$ cat src/rtl/multi_key_debouncer.sv
// N-channel key debouncer with press/release pulses and auto-repeat.
// Each channel: 2-FF synchroniser, polarity normalisation, 4-state filter FSM.
module multi_key_debouncer #(
    parameter int CHANNELS        = 4,
    parameter int ACTIVE_LOW      = 1,
    parameter int DEBOUNCE_CYCLES = 250000,
    parameter int REPEAT_DELAY    = 12500000,
    parameter int REPEAT_PERIOD   = 5000000
) (
    input  logic                clk,
    input  logic                rst_n,
    input  logic [CHANNELS-1:0] key_in,
    input  logic [CHANNELS-1:0] repeat_en,
    output logic [CHANNELS-1:0] key_level,
    output logic [CHANNELS-1:0] key_press,
    output logic [CHANNELS-1:0] key_release,
    output logic [CHANNELS-1:0] key_repeat,
    output logic                any_press
);

    localparam int DB_W  = $clog2(DEBOUNCE_CYCLES) + 1;
    localparam int REP_W = $clog2(REPEAT_DELAY) + 1;

    localparam logic [DB_W-1:0]  DB_LAST  = DB_W'(DEBOUNCE_CYCLES - 1);
    localparam logic [REP_W-1:0] REP_TOP  = REP_W'(REPEAT_DELAY);
    localparam logic [REP_W-1:0] REP_LOAD = REP_W'((REPEAT_PERIOD >= REPEAT_DELAY) ?
                                                   0 : REPEAT_DELAY - REPEAT_PERIOD);
    // Raw input level meaning "released"; also the sync reset value.
    localparam logic REL_LVL = (ACTIVE_LOW != 0);

    typedef enum logic [1:0] {
        IDLE,
        PRESS_WAIT,
        HELD,
        RELEASE_WAIT
    } state_t;

    logic [CHANNELS-1:0] press_d;
    logic                any_q;

    for (genvar i = 0; i < CHANNELS; i++) begin : g_ch
        state_t           state_q, state_d;
        logic [1:0]       sync_q;
        logic [DB_W-1:0]  db_q, db_d;
        logic [REP_W-1:0] rep_q, rep_d;
        logic             lvl_q, lvl_d;
        logic             prs_q, prs_d;
        logic             rel_q, rel_d;
        logic             rpt_q, rpt_d;
        logic             p;

        assign p = sync_q[1] ^ REL_LVL;

        always_ff @(posedge clk) begin
            if (!rst_n) begin
                sync_q  <= {2{REL_LVL}};
                state_q <= IDLE;
                db_q    <= '0;
                rep_q   <= '0;
                lvl_q   <= 1'b0;
                prs_q   <= 1'b0;
                rel_q   <= 1'b0;
                rpt_q   <= 1'b0;
            end else begin
                sync_q  <= {sync_q[0], key_in[i]};
                state_q <= state_d;
                db_q    <= db_d;
                rep_q   <= rep_d;
                lvl_q   <= lvl_d;
                prs_q   <= prs_d;
                rel_q   <= rel_d;
                rpt_q   <= rpt_d;
            end
        end

        always_comb begin
            state_d = state_q;
            db_d    = db_q;
            rep_d   = rep_q;
            lvl_d   = lvl_q;
            prs_d   = 1'b0;
            rel_d   = 1'b0;
            rpt_d   = 1'b0;
            unique case (state_q)
                IDLE: begin
                    db_d = '0;
                    if (p) begin
                        state_d = PRESS_WAIT;
                        db_d    = DB_W'(1);
                    end
                end
                PRESS_WAIT: begin
                    if (!p) begin
                        state_d = IDLE;
                        db_d    = '0;
                    end else if (db_q == DB_LAST) begin
                        state_d = HELD;
                        db_d    = '0;
                        lvl_d   = 1'b1;
                        prs_d   = 1'b1;
                        rep_d   = '0;
                    end else begin
                        db_d = db_q + DB_W'(1);
                    end
                end
                HELD: begin
                    if (!p) begin
                        state_d = RELEASE_WAIT;
                        db_d    = DB_W'(1);
                    end else if ((rep_q + REP_W'(1)) == REP_TOP) begin
                        // Reload keeps later pulses on an exact period grid.
                        rpt_d = 1'b1;
                        rep_d = REP_LOAD;
                    end else begin
                        rep_d = rep_q + REP_W'(1);
                    end
                end
                RELEASE_WAIT: begin
                    if (p) begin
                        state_d = HELD;
                        db_d    = '0;
                    end else if (db_q == DB_LAST) begin
                        state_d = IDLE;
                        db_d    = '0;
                        lvl_d   = 1'b0;
                        rel_d   = 1'b1;
                        rep_d   = '0;
                    end else begin
                        db_d = db_q + DB_W'(1);
                    end
                end
                default: state_d = IDLE;
            endcase
            if (!repeat_en[i]) begin
                rep_d = '0;
                rpt_d = 1'b0;
            end
        end

        assign press_d[i]     = prs_d;
        assign key_level[i]   = lvl_q;
        assign key_press[i]   = prs_q;
        assign key_release[i] = rel_q;
        assign key_repeat[i]  = rpt_q;
    end

    always_ff @(posedge clk) begin
        if (!rst_n) begin
            any_q <= 1'b0;
        end else begin
            any_q <= |press_d;
        end
    end

    assign any_press = any_q;

endmodule
$ cat config.mk
export PLATFORM = ihp-sg13g2
export DESIGN_NAME = multi_key_debouncer
export DESIGN_NICKNAME = d
export VERILOG_FILES = /design/src/rtl/multi_key_debouncer.sv
export SDC_FILE = /design/constraint.sdc
export NUM_CORES = 1
export LEC_CHECK = 0
export BUFFER_PORTS_ARGS = -buffer_cell sg13g2_buf_2
export CAP_MARGIN = 25
export CELL_PAD_IN_SITES_DETAIL_PLACEMENT = 1
export CELL_PAD_IN_SITES_GLOBAL_PLACEMENT = 1
export CORE_AREA = 20 20 248 251
export CTS_CLUSTER_DIAMETER = 40
export CTS_CLUSTER_SIZE = 7
export DETAILED_ROUTE_END_ITERATION = 8
export DIE_AREA = 0 0 268 271
export GPL_TIMING_DRIVEN = 0
export PLACE_DENSITY_LB_ADDON = 0.1
export REMOVE_ABC_BUFFERS = 1
export SLEW_MARGIN = 0
export SYNTH_ARGS = -nofsm -noshare
export SYNTH_HDL_FRONTEND = slang
export SYNTH_SLANG_ARGS = --single-unit
$ cat constraint.sdc
create_clock -name clk -period 1.45 [get_ports clk]
set_input_delay 0.2175 -clock clk [delete_from_list [all_inputs] [get_ports clk]]
set_output_delay 0.2175 -clock clk [all_outputs]
set_load 0.03 [all_outputs]
After elaboration in Yosys (flattened, before gate mapping):

Cells that the tools add are included.

* add/sub/neg operators: 8
* multipliers: 0
* div/mod/pow operators: 0
* $lt $le $gt $ge: 0
* equal/unequal tests: 56
* shift operators: 0
* mux-type cells: 112
* bitwise gates (word level): 9
* reduce and logical (&&, ||, !) cells: 37

Operators with widths (number)
* two-way mux 25 bit: 20
* two-way mux 19 bit: 16
* case mux 19 bit (4 select lines): 4
* case mux 25 bit (3 select lines): 4
* adder 25 x 1 -> 25 bit (second input constant): 4
* == test 25 x 24 -> 1 bit (second input constant): 4
* adder 19 x 1 -> 19 bit (second input constant): 4
* == test 19 x 18 -> 1 bit (second input constant): 4
* != test 2 bit (second input constant): 28
* two-way mux 2 bit: 24
* two-way mux 1 bit: 36
* case mux 2 bit (4 select lines): 4
* AND reduction 4 bit: 8
* != test 3 bit (second input constant): 8
* AND reduction 5 bit: 4
* OR reduction 4 bit: 5
* == test 2 bit (second input constant): 8
* AND reduction 3 bit: 4
* nonzero test 3 bit: 4
* inverter 1 bit: 9
* == test 2 x 1 -> 1 bit (second input constant): 4
* zero test 2 bit: 4
* case mux 1 bit (2 select lines): 4
* AND reduction 2 bit: 4
* nonzero test 2 bit: 4

* register bits after elaboration: 209
* latch bits: 0
* memory bits (writable): 0
* bits in read-only memories: 0
* bits of input ports: 10
* memories kept: 0

Logic depth before layout (Yosys ltp):

Gate-level depths: netlist (run 1).

* word-level depth: 5
* depth in mapped cells: 10
* depth with buffers taken out: 6

Worst setup path after synthesis (run 1):

No wires, ideal clock.

* path kind: register to register
* start: register g_ch[1].rep_q[7]
* end: register g_ch[1].rep_q[10]
* arrival time: 1.394 ns
* data required time: 1.311 ns
* path slack: -0.083 ns
* cell stages (with the launch flop): 11
* path buffers: 4
* clock period less this slack: 1.533 ns
* cells stage by stage: dfrbpq_1 > buf_8 > and4_1 > buf_8 > nand3_1 > buf_4 > nor4_2 > mux2_1 > and4_1 > buf_2 > nor4_1

* word-level cells in the longest chain between the ends: 5

RTL lines
* start, declared: RTL line 45 `logic [REP_W-1:0] rep_q, rep_d;`
* start signal, assigned: RTL line 68 `rep_q <= rep_d;`
* adder 25 x 1 -> 25 bit *: RTL line 110, 115
* == test 25 x 24 -> 1 bit: RTL line 110 `end else if ((rep_q + REP_W'(1)) == REP_TOP) begin`
* two-way mux 25 bit *: RTL line 110
* two-way mux 25 bit *: RTL line 107 `if (!p) begin`
* case mux 25 bit (3 select lines) *: RTL line 84 `unique case (state_q)`

Every way passes the cells marked *; elsewhere a longest branch is shown, timed or not. The select of a mux whose other input is x is not followed.
A chain may end at the register's enable or synchronous reset.

Worst setup path after layout (run 1):

* start: register g_ch[0].rep_q[15]
* end: register g_ch[0].rep_q[23]

* word-level cells in the longest chain between the ends: 5

RTL lines (RTL line)
* start, declared: 45
* start signal, assigned: 68
* adder 25 x 1 -> 25 bit *: 110, 115
* == test 25 x 24 -> 1 bit: 110
* two-way mux 25 bit *: 110
* two-way mux 25 bit *: 107
* case mux 25 bit (3 select lines) *: 84

Marked as above.

==> qor.csv, run 1 <==
stage,metric,value,unit
clock_tree,tritoncts,built,
setup_path,regToRegStartpoint,g_ch[0].rep_q[15],
timing,skew,0.009997,ns
power_and_ir_drop,vdd.ir_drop.worst,27.53,mV
floorplan,placeable_area,51600,sq um
place,place.detailed.instances,1681,
timing,grt_setup_unrepaired,true,
global_route,use_metal4,0.1075,%
layout,drive_gt1_share,20.06,%
timing,number_of_hold_violations_in_the_final_report,0,
synthesis,synth_mux_area_share,0.9396,%
synthesis,synth_warnings,1,
drt,wirelength_routed,51.76,mm
clock_tree,cts.sinks,209,
timing,final_tns_setup,-0.7269,ns
timing,min_period_over_period,106.4,%
clock_tree,cts-root-to-sink-buffers,3,
layout,mostFrequentLayoutCell,sg13g2_buf_1,
synthesis,most_area_consuming_cells_after_synthesis,"sg13g2_dfrbpq_1, sg13g2_a21oi_1, sg13g2_o21ai_1",
global_route,pin_count_of_the_biggest_net_entering_global_routing,9,
worst_hold_path,hold_sp,key_in[1],
layout,final_layout_net_count,1997,
synthesis,synthDominantAreaCellType,sg13g2_dfrbpq_1,
synthesis,dominantRegCellSynth,sg13g2_dfrbpq_1,
timing,max_slew.worst_pin.slew,0.3991,ns
clock_tree,cts-htree-levels,3,
floorplan,tap_cells,0,
global_route,globalRoutemetal2Util,22.71,%
drt,vias,11940,
drt,route.metal4.wl,1.114,mm
timing,finalWorstSetupSlack,-0.09339,ns
global_route,groute.usage.overall,8.652,%
timing,final_max_slew_viol_count,0,
floorplan,num_io_pins,27,
layout,postLayoutCellArea,30120,sq um
synthesis,ys_seq_area_share,44.19,%
power_and_ir_drop,power.density,574.7,nW/um^2
clock_tree,clock_tree.root_cell,sg13g2_buf_8,
timing,slew_headroom,84.08,%
setup_path,crit_fanout,4,
global_route,antenna_violations_before_repair,0,
floorplan,floorplan.rows,60,
layout,layout_common_cells,"sg13g2_buf_1, sg13g2_tiehi, sg13g2_dfrbpq_1",
drt,first_iter_violations,631,
global_route,grt_overflow_total,0,
timing,hold_ws,0.05000,ns
synthesis,ys_ff_latch,209,
timing,setup-violations-final,14,
setup_path,worstSetupEndpointType,register,
timing,maxClockFrequency,647.9,MHz
timing,final_period_minus_worst_setup_slack,1.543,ns
global_route,wire_length_of_the_first_global_routing_pass,77.80,mm
setup_path,ff2ff_setup_slack,-0.09,ns
timing,fanout_violations,0,
synthesis,synth_top_cell_area_share,44.19,%
outcome,status,finished with violations,
outcome,violated_checks,negative setup slack,
layout,antennaDiodeCount,0,
place,placedInstanceArea,23960,sq um
layout,stdcell_count,2029,
power_and_ir_drop,static_power_due_to_leakage,1319,nW
place,io_buffers,26,
setup_path,critical_path.startpoint_type,register,
clock_tree,clock_latency,0.33,ns
global_route,grt_most_used_layer,Metal2,
floorplan,die_width,268,um
drt,detailroute.wirelength.metal3,20.68,mm
place,hpwlAfterDp,33.64,mm
setup_path,timing.setup.critical_path_class,register to register,
synthesis,postSynthAreaPerCell,15.13,sq um
clock_tree,reg_clk_slew_reported_paths,0.02,ns
power_and_ir_drop,power,17.31,mW
synthesis,number_of_distinct_standard_cells_referenced_by_the_synthesized_netlist,37,
worst_hold_path,timing.hold.worst_endpoint,g_ch[1].sync_q[0],
setup_path,crit-reg2reg-capture,g_ch[0].rep_q[23],
floorplan,floorplan.initialDensity,44.91,%
setup_path,r2r.worst_path.cells,13,
drt,postRouteAntennaNets,0,
synthesis,post_synth_instance_area,23170,sq um
drt,remaining_drc_errors,0,
drt,routed_wire_length_per_instance,25.51,um
worst_hold_path,worst_hold_path_type,input port to register,
flow_run,maxCapViolations,0,
global_route,number_of_global_route_vias_before_repair,11900,
synthesis,synthesis.instances,1532,
place,finalWeightedCongestion,0.4687,
drt,viasPerCell,5.885,
clock_tree,tritoncts_buffer_count,60,
synthesis,synth-xor-area-share,4.197,%
synthesis,synth_compound_area_share,11.96,%
synthesis,main_combinational_cell_family_by_area_after_synthesis,simple AND/OR/NAND/NOR gates,
drt,firstDrtPassIters,4,
setup_path,worstPathArrival,1.75,ns
layout,flow.area_growth_from_synthesis,29.97,%
worst_hold_path,min_path_cells,2,
global_route,grt_use_metal3,12.91,%
floorplan,vertical_die_dimension,271,um
floorplan,fp.dieArea,72630,sq um
drt,drt-metal2-wl,29.97,mm
setup_path,cp_data_required_time,1.66,ns
synthesis,synth_simple_gate_area_share,30.75,%
-- how the worst max path moves through the flow --
stage,from,endpoint,slack (ns),depth (start not counted)
finish,g_ch[0].rep_q[15],g_ch[0].rep_q[23],-0.09,13
global route,g_ch[1].rep_q[12],g_ch[1].rep_q[10],-0.16,9
CTS,g_ch[1].rep_q[5],g_ch[1].rep_q[14],-0.04,8
detailed placement,rst_n,g_ch[1].rep_q[14],-1.13,9
global placement,rst_n,g_ch[1].rep_q[14],-0.92,5
floorplan,g_ch[0].rep_q[2],g_ch[0].rep_q[23],-0.20,6
-- repair_timing --
action | CTS | global route
endpoints found under the setup margin | 158 | 134
pin swaps | 67 | 129
gates resized for setup | 127 | 135
hold buffers | 0 | 1
hold endpoints to repair | 0 | 1
setup buffers | 119 | 129
-- sequential cells by signal (all words and copies together), names as in the netlist --
name,cells
g_ch.state_q,8
g_ch.lvl_q,4
g_ch.prs_q,4
any_press,1
g_ch.db_q,76
g_ch.rel_q,4
g_ch.sync_q,8
g_ch.rep_q,100
g_ch.rpt_q,4
-- synthesized netlist by cell type, drive strengths merged (15+ instances only) --
cell    instances
a21o           19
a21oi         132
and2           34
and3           31
and4           30
buf           159
dfrbpq        209
inv            64
nand2         112
nand2b         43
nand3          72
nand3b         26
nand4          72
nor2          135
nor2b          21
nor3           60
nor4           37
o21ai         110
or2            25
or3            15
or4            20
xnor2          33
xor2           34
-- worst max-delay path, stage by stage, from the launching register on --
cell and delay, ns:
sg13g2_dfrbpq_2 0.20, sg13g2_buf_8 0.08, sg13g2_nand4_1 0.10, sg13g2_buf_2 0.12, sg13g2_buf_1 0.08, sg13g2_buf_1 0.09, sg13g2_buf_1 0.09, sg13g2_buf_1 0.07
sg13g2_buf_1 0.07, sg13g2_buf_1 0.06, sg13g2_buf_1 0.08, sg13g2_nor4_2 0.18, sg13g2_nor4_2 0.07, sg13g2_or3_1 0.15
-- power by group --
| group | internal (mW) | total (mW) | switching [mW] |
|---|---|---|---|
| Clock | 6.66 | 9.22 | 2.56 |
| Combinational | 0.0590 | 0.235 | 0.176 |
| Sequential | 7.84 | 7.85 | 0.0182 |
-- per-stage QoR --
stage	utilization (%)	setup slack [ns]
final	58.37	-0.09339
after global routing	58.37	-0.1630
after CTS	55.58	-0.03741
after detailed placement	46.44	-1.133
after global placement	45.40	-0.9225
after floorplan	-	-0.2000
-- cell type report --
cell class | count | area (sq um)
Sequential cell | 209 | 10370
Inverter | 64 | 348.4
Clock buffer | 76 | 3012
Multi-Input combinational cell | 1099 | 11550
Timing Repair Buffer | 344 | 3114
Fill cell | 3457 | 21480
Clock inverter | 28 | 206.8
Tie cell | 209 | 1517
-- cells by family (layout without fill, tap and decap cells) --
kind of cell    count (synthesis)  in the layout
simple gates                  733            733
compound gates                287            287
buf+inv                       223            512
flops                         209            209
xor+xnor                       67             67
mux                            12             12
other cells                     1            209
-- layer usage --
metal	vias up	share of wire [%]
Metal5	-	0
Metal4	0	2.2
Metal3	172	40
Metal2	5549	58
Metal1	6220	-
No activity file was read; power rests on OpenSTA's default activity.
==> run 2: changes to the inputs <==
--- a/config.mk
+++ b/config.mk
@@ -5,15 +5,16 @@
 export SDC_FILE = /design/constraint.sdc
 export NUM_CORES = 1
 export LEC_CHECK = 0
+export ABC_AREA = 1
 export BUFFER_PORTS_ARGS = -buffer_cell sg13g2_buf_2
 export CAP_MARGIN = 25
 export CELL_PAD_IN_SITES_DETAIL_PLACEMENT = 1
 export CELL_PAD_IN_SITES_GLOBAL_PLACEMENT = 1
-export CORE_AREA = 20 20 248 251
+export CORE_AREA = 20 20 234 237
 export CTS_CLUSTER_DIAMETER = 40
 export CTS_CLUSTER_SIZE = 7
 export DETAILED_ROUTE_END_ITERATION = 8
-export DIE_AREA = 0 0 268 271
+export DIE_AREA = 0 0 254 257
 export GPL_TIMING_DRIVEN = 0
 export PLACE_DENSITY_LB_ADDON = 0.1
 export REMOVE_ABC_BUFFERS = 1
==> run 2 against run 1 <==
Net effect: the run still ends with negative setup slack unresolved; synthesized cell count down 8.8%; hold slack lost 0.0070 ns; cell count grew 3.7%; clock skew is 0.0085 ns higher; synthesized area down 12%; sequential power barely moved; wire length up 6.4%; highest routed layer unchanged.
==> qor.csv, run 2 <==
stage,metric,value,unit,change
timing,hold_ws,0.04302,ns,was 0.05000 ns
clock_tree,clock_tree.root_cell,sg13g2_buf_8,,unchanged
power_and_ir_drop,static_power_due_to_leakage,916.8,nW,was 1319 nW
layout,mostFrequentLayoutCell,sg13g2_buf_1,,unchanged
timing,grt_setup_unrepaired,true,,unchanged
floorplan,die_width,254,um,was 268 um
outcome,violated_checks,negative setup slack,,unchanged
global_route,antenna_violations_before_repair,0,,unchanged
place,finalWeightedCongestion,0.4679,,was 0.4687
global_route,number_of_global_route_vias_before_repair,12030,,"was 11,900"
layout,layout_common_cells,"sg13g2_buf_1, sg13g2_tiehi, sg13g2_dfrbpq_1",,unchanged
synthesis,synth_top_cell_area_share,50.30,%,was 44.19%
floorplan,vertical_die_dimension,257,um,was 271 um
setup_path,ff2ff_setup_slack,-0.65,ns,was -0.09 ns
power_and_ir_drop,power.density,576.8,nW/um^2,was 574.7 nW/um^2
layout,drive_gt1_share,27.74,%,was 20.06%
setup_path,critical_path.startpoint_type,register,,unchanged
layout,top_register,g_ch.rep_q,,unchanged
timing,setup-violations-final,109,,was 14
timing,fanout_violations,0,,unchanged
timing,max_slew.worst_pin.slew,0.3431,ns,was 0.3991 ns
floorplan,tap_cells,0,,unchanged
timing,slew_headroom,86.32,%,was 84.08%
drt,viasPerCell,5.636,,was 5.885
floorplan,placeable_area,45210,sq um,"was 51,600 sq um"
global_route,wire_length_of_the_first_global_routing_pass,81.52,mm,was 77.80 mm
clock_tree,cts-htree-levels,3,,unchanged
synthesis,post_synth_most_frequent_cells,"sg13g2_dfrbpq_1, sg13g2_nand2_1, sg13g2_nor2_1, sg13g2_inv_1, sg13g2_a21oi_1",,"was sg13g2_dfrbpq_1, sg13g2_nor2_1, sg13g2_a21oi_1, sg13g2_nand2_1, sg13g2_o21ai_1"
clock_tree,tritoncts_buffer_count,59,,was 60
setup_path,worstPathArrival,2.29,ns,was 1.75 ns
drt,remaining_drc_errors,0,,unchanged
clock_tree,holdBufCountCts,0,,unchanged
timing,final_period_minus_worst_setup_slack,2.102,ns,was 1.543 ns
global_route,pin_count_of_the_biggest_net_entering_global_routing,9,,unchanged
setup_path,cp_num_buf_inv,3,,was 9
clock_tree,tritoncts,built,,unchanged
worst_hold_path,worst_hold_path_type,input port to register,,unchanged
power_and_ir_drop,vdd.ir_drop.worst,37.77,mV,was 27.53 mV
drt,routed_wire_length_per_instance,26.18,um,was 25.51 um
floorplan,fp.dieArea,65280,sq um,"was 72,630 sq um"
setup_path,crit_fanout,3,,was 4
setup_path,path_cells,nand3_1 > nor2b_2 > nand2_2 > nor2b_2 > nand3_1 > nor2_2 > nand3b_1 > buf_4 > nor3_2 > nand2_2 > inv_2 > nand3_1 > xnor2_1 > buf_2 > nand2_2 > o21ai_1,,was buf_8 > nand4_1 > buf_2 > buf_1 > buf_1 > buf_1 > buf_1 > buf_1 > buf_1 > buf_1 > nor4_2 > nor4_2 > or3_1
layout,flow.area_growth_from_synthesis,47.12,%,was 29.97%
floorplan,num_io_pins,27,,unchanged
synthesis,number_of_distinct_standard_cells_referenced_by_the_synthesized_netlist,34,,was 37
synthesis,yosys.cell_count.top_type,sg13g2_dfrbpq_1,,unchanged
clock_tree,reg_clk_slew_reported_paths,0.03,ns,was 0.02 ns
setup_path,worstSetupEndpointType,register,,unchanged
clock_tree,clock_latency,0.34,ns,was 0.33 ns
drt,postRouteAntennaNets,0,,unchanged
synthesis,synthesis.instances,1397,,"was 1,532"
layout,utilization,66.23,%,was 58.37%
synthesis,postSynthAreaPerCell,14.57,sq um,was 15.13 sq um
layout,largest_register_ff_count,100,,unchanged
global_route,groute.usage.overall,10.40,%,was 8.652%
drt,wirelength_routed,55.10,mm,was 51.76 mm
setup_path,cp_slowest_cell,sg13g2_xnor2_1,,was sg13g2_dfrbpq_2
synthesis,ys_seq_area_share,50.30,%,was 44.19%
drt,first_iter_violations,638,,was 631
synthesis,ys_ff_latch,209,,unchanged
timing,min_period_over_period,145.0,%,was 106.4%
flow_run,maxCapViolations,0,,unchanged
setup_path,critPathTopFamily,simple AND/OR/NAND/NOR gates,,was buffers and inverters
synthesis,dominantRegCellSynth,sg13g2_dfrbpq_1,,unchanged
setup_path,timing.setup.critical_path_class,register to register,,unchanged
synthesis,most_area_consuming_cells_after_synthesis,"sg13g2_dfrbpq_1, sg13g2_nand2_1, sg13g2_nor2_1",,"was sg13g2_dfrbpq_1, sg13g2_a21oi_1, sg13g2_o21ai_1"
synthesis,post_synth_instance_area,20360,sq um,"was 23,170 sq um"
place,hpwlAfterDp,29.03,mm,was 33.64 mm
outcome,status,finished with violations,,unchanged
clock_tree,cts-root-to-sink-buffers,3,,unchanged
timing,finalWorstSetupSlack,-0.6524,ns,was -0.09339 ns
layout,antennaDiodeCount,0,,unchanged
setup_path,cp_data_required_time,1.64,ns,was 1.66 ns
global_route,grt_overflow_total,0,,unchanged
timing,maxClockFrequency,475.6,MHz,was 647.9 MHz
clock_tree,cts.sinks,209,,unchanged
drt,firstDrtPassIters,5,,was 4
layout,final_layout_net_count,2071,,"was 1,997"
place,io_buffers,26,,unchanged
timing,final_max_slew_viol_count,0,,unchanged
drt,vias,11860,,"was 11,940"
floorplan,floorplan.initialDensity,45.02,%,was 44.91%
floorplan,floorplan.rows,56,,was 60
timing,number_of_hold_violations_in_the_final_report,0,,unchanged
layout,filler_cell_count,3008,,"was 3,457"
timing,skew,0.01846,ns,was 0.009997 ns
layout,top_regs,"g_ch.rep_q x100, g_ch.db_q x76",,unchanged
synthesis,synth_warnings,1,,unchanged
synthesis,synthDominantAreaCellType,sg13g2_dfrbpq_1,,unchanged
setup_path,cp_slowest_stage_delay,0.19,ns,was 0.20 ns
[run 2: cell types whose count changed in the layout (fill, tap and decap cells not counted), moves of 45 or more]
cell	previous run	this run
sg13g2_buf_1	218	311
sg13g2_nand2_2	15	94
sg13g2_nor2_2	9	80
sg13g2_inv_1	74	137
sg13g2_a21oi_1	119	71
sg13g2_o21ai_1	110	63
sg13g2_nand4_1	72	27
[run 2: path summary, 6_finish.rpt]
check / startpoint / endpoint / cells after the start
min: key_in[3] / g_ch[3].sync_q[0] / 2
max: g_ch[1].rep_q[2] / g_ch[1].rep_q[23] / 16
max reg2reg: g_ch[1].rep_q[2] / g_ch[1].rep_q[23] / 16
min reg2reg: g_ch[2].sync_q[0] / g_ch[2].sync_q[1] / 1
[run 2: final cells by class]
class	count	area, sq um	share of cell area, %
clock buffers	73	2985	9.967
clock inverters	32	230.4	0.7695
inverters	172	1078	3.599
multi-input cells	963	9734	32.51
flip-flops and latches	209	10290	34.37
tie cells	209	1517	5.065
repair buffers	447	4110	13.72
[run 2: cells by family (layout without fill, tap and decap cells)]
kind of cell,count (synthesis),after routing,share of synthesized area (%)
compound gates,201,201,9.703
other cells,1,209,0.03566
flops,209,209,50.30
buf+inv,224,724,6.703
xor+xnor,35,35,2.496
simple gates,727,727,30.76
[run 2: stage by stage]
stage | setup TNS [ns] | setup WS [ns] | total power [mW] | instance area, sq um | cells
final | -33.82 | -0.6524 | 17.27 | 29950 | 2105
after global routing | -51.54 | -0.7406 | 17.60 | 29950 | 2105
after CTS | -30.54 | -0.4807 | 17.21 | 28960 | 2098
after detailed placement | -82.92 | -0.9130 | 8.043 | 22070 | 1632
after global placement | -100.47 | -0.8742 | 8.025 | 21680 | 1579
after floorplan | -15.86 | -0.3792 | 7.977 | 21450 | 1553
[run 2: power breakdown]
part           internal (mW)  switching (mW)  total [mW]
sequential              7.82         0.00833        7.82
combinational         0.0488           0.169       0.218
clock                   6.62            2.61        9.23
[run 2: metal layers]
layer | GRT usage (%) | vias up | routed length (um)
Metal5 | 0 | - | 0
Metal4 | 0.5107 | 0 | 2557
Metal3 | 13.22 | 349 | 19660
Metal2 | 29.93 | 5575 | 32880
Metal1 | - | 5939 | -
[run 2: repair_timing]
action	in CTS	in global routing
setup buffers	380	170
pin swaps	105	157
gates resized for setup	224	233
setup endpoints to repair	165	183
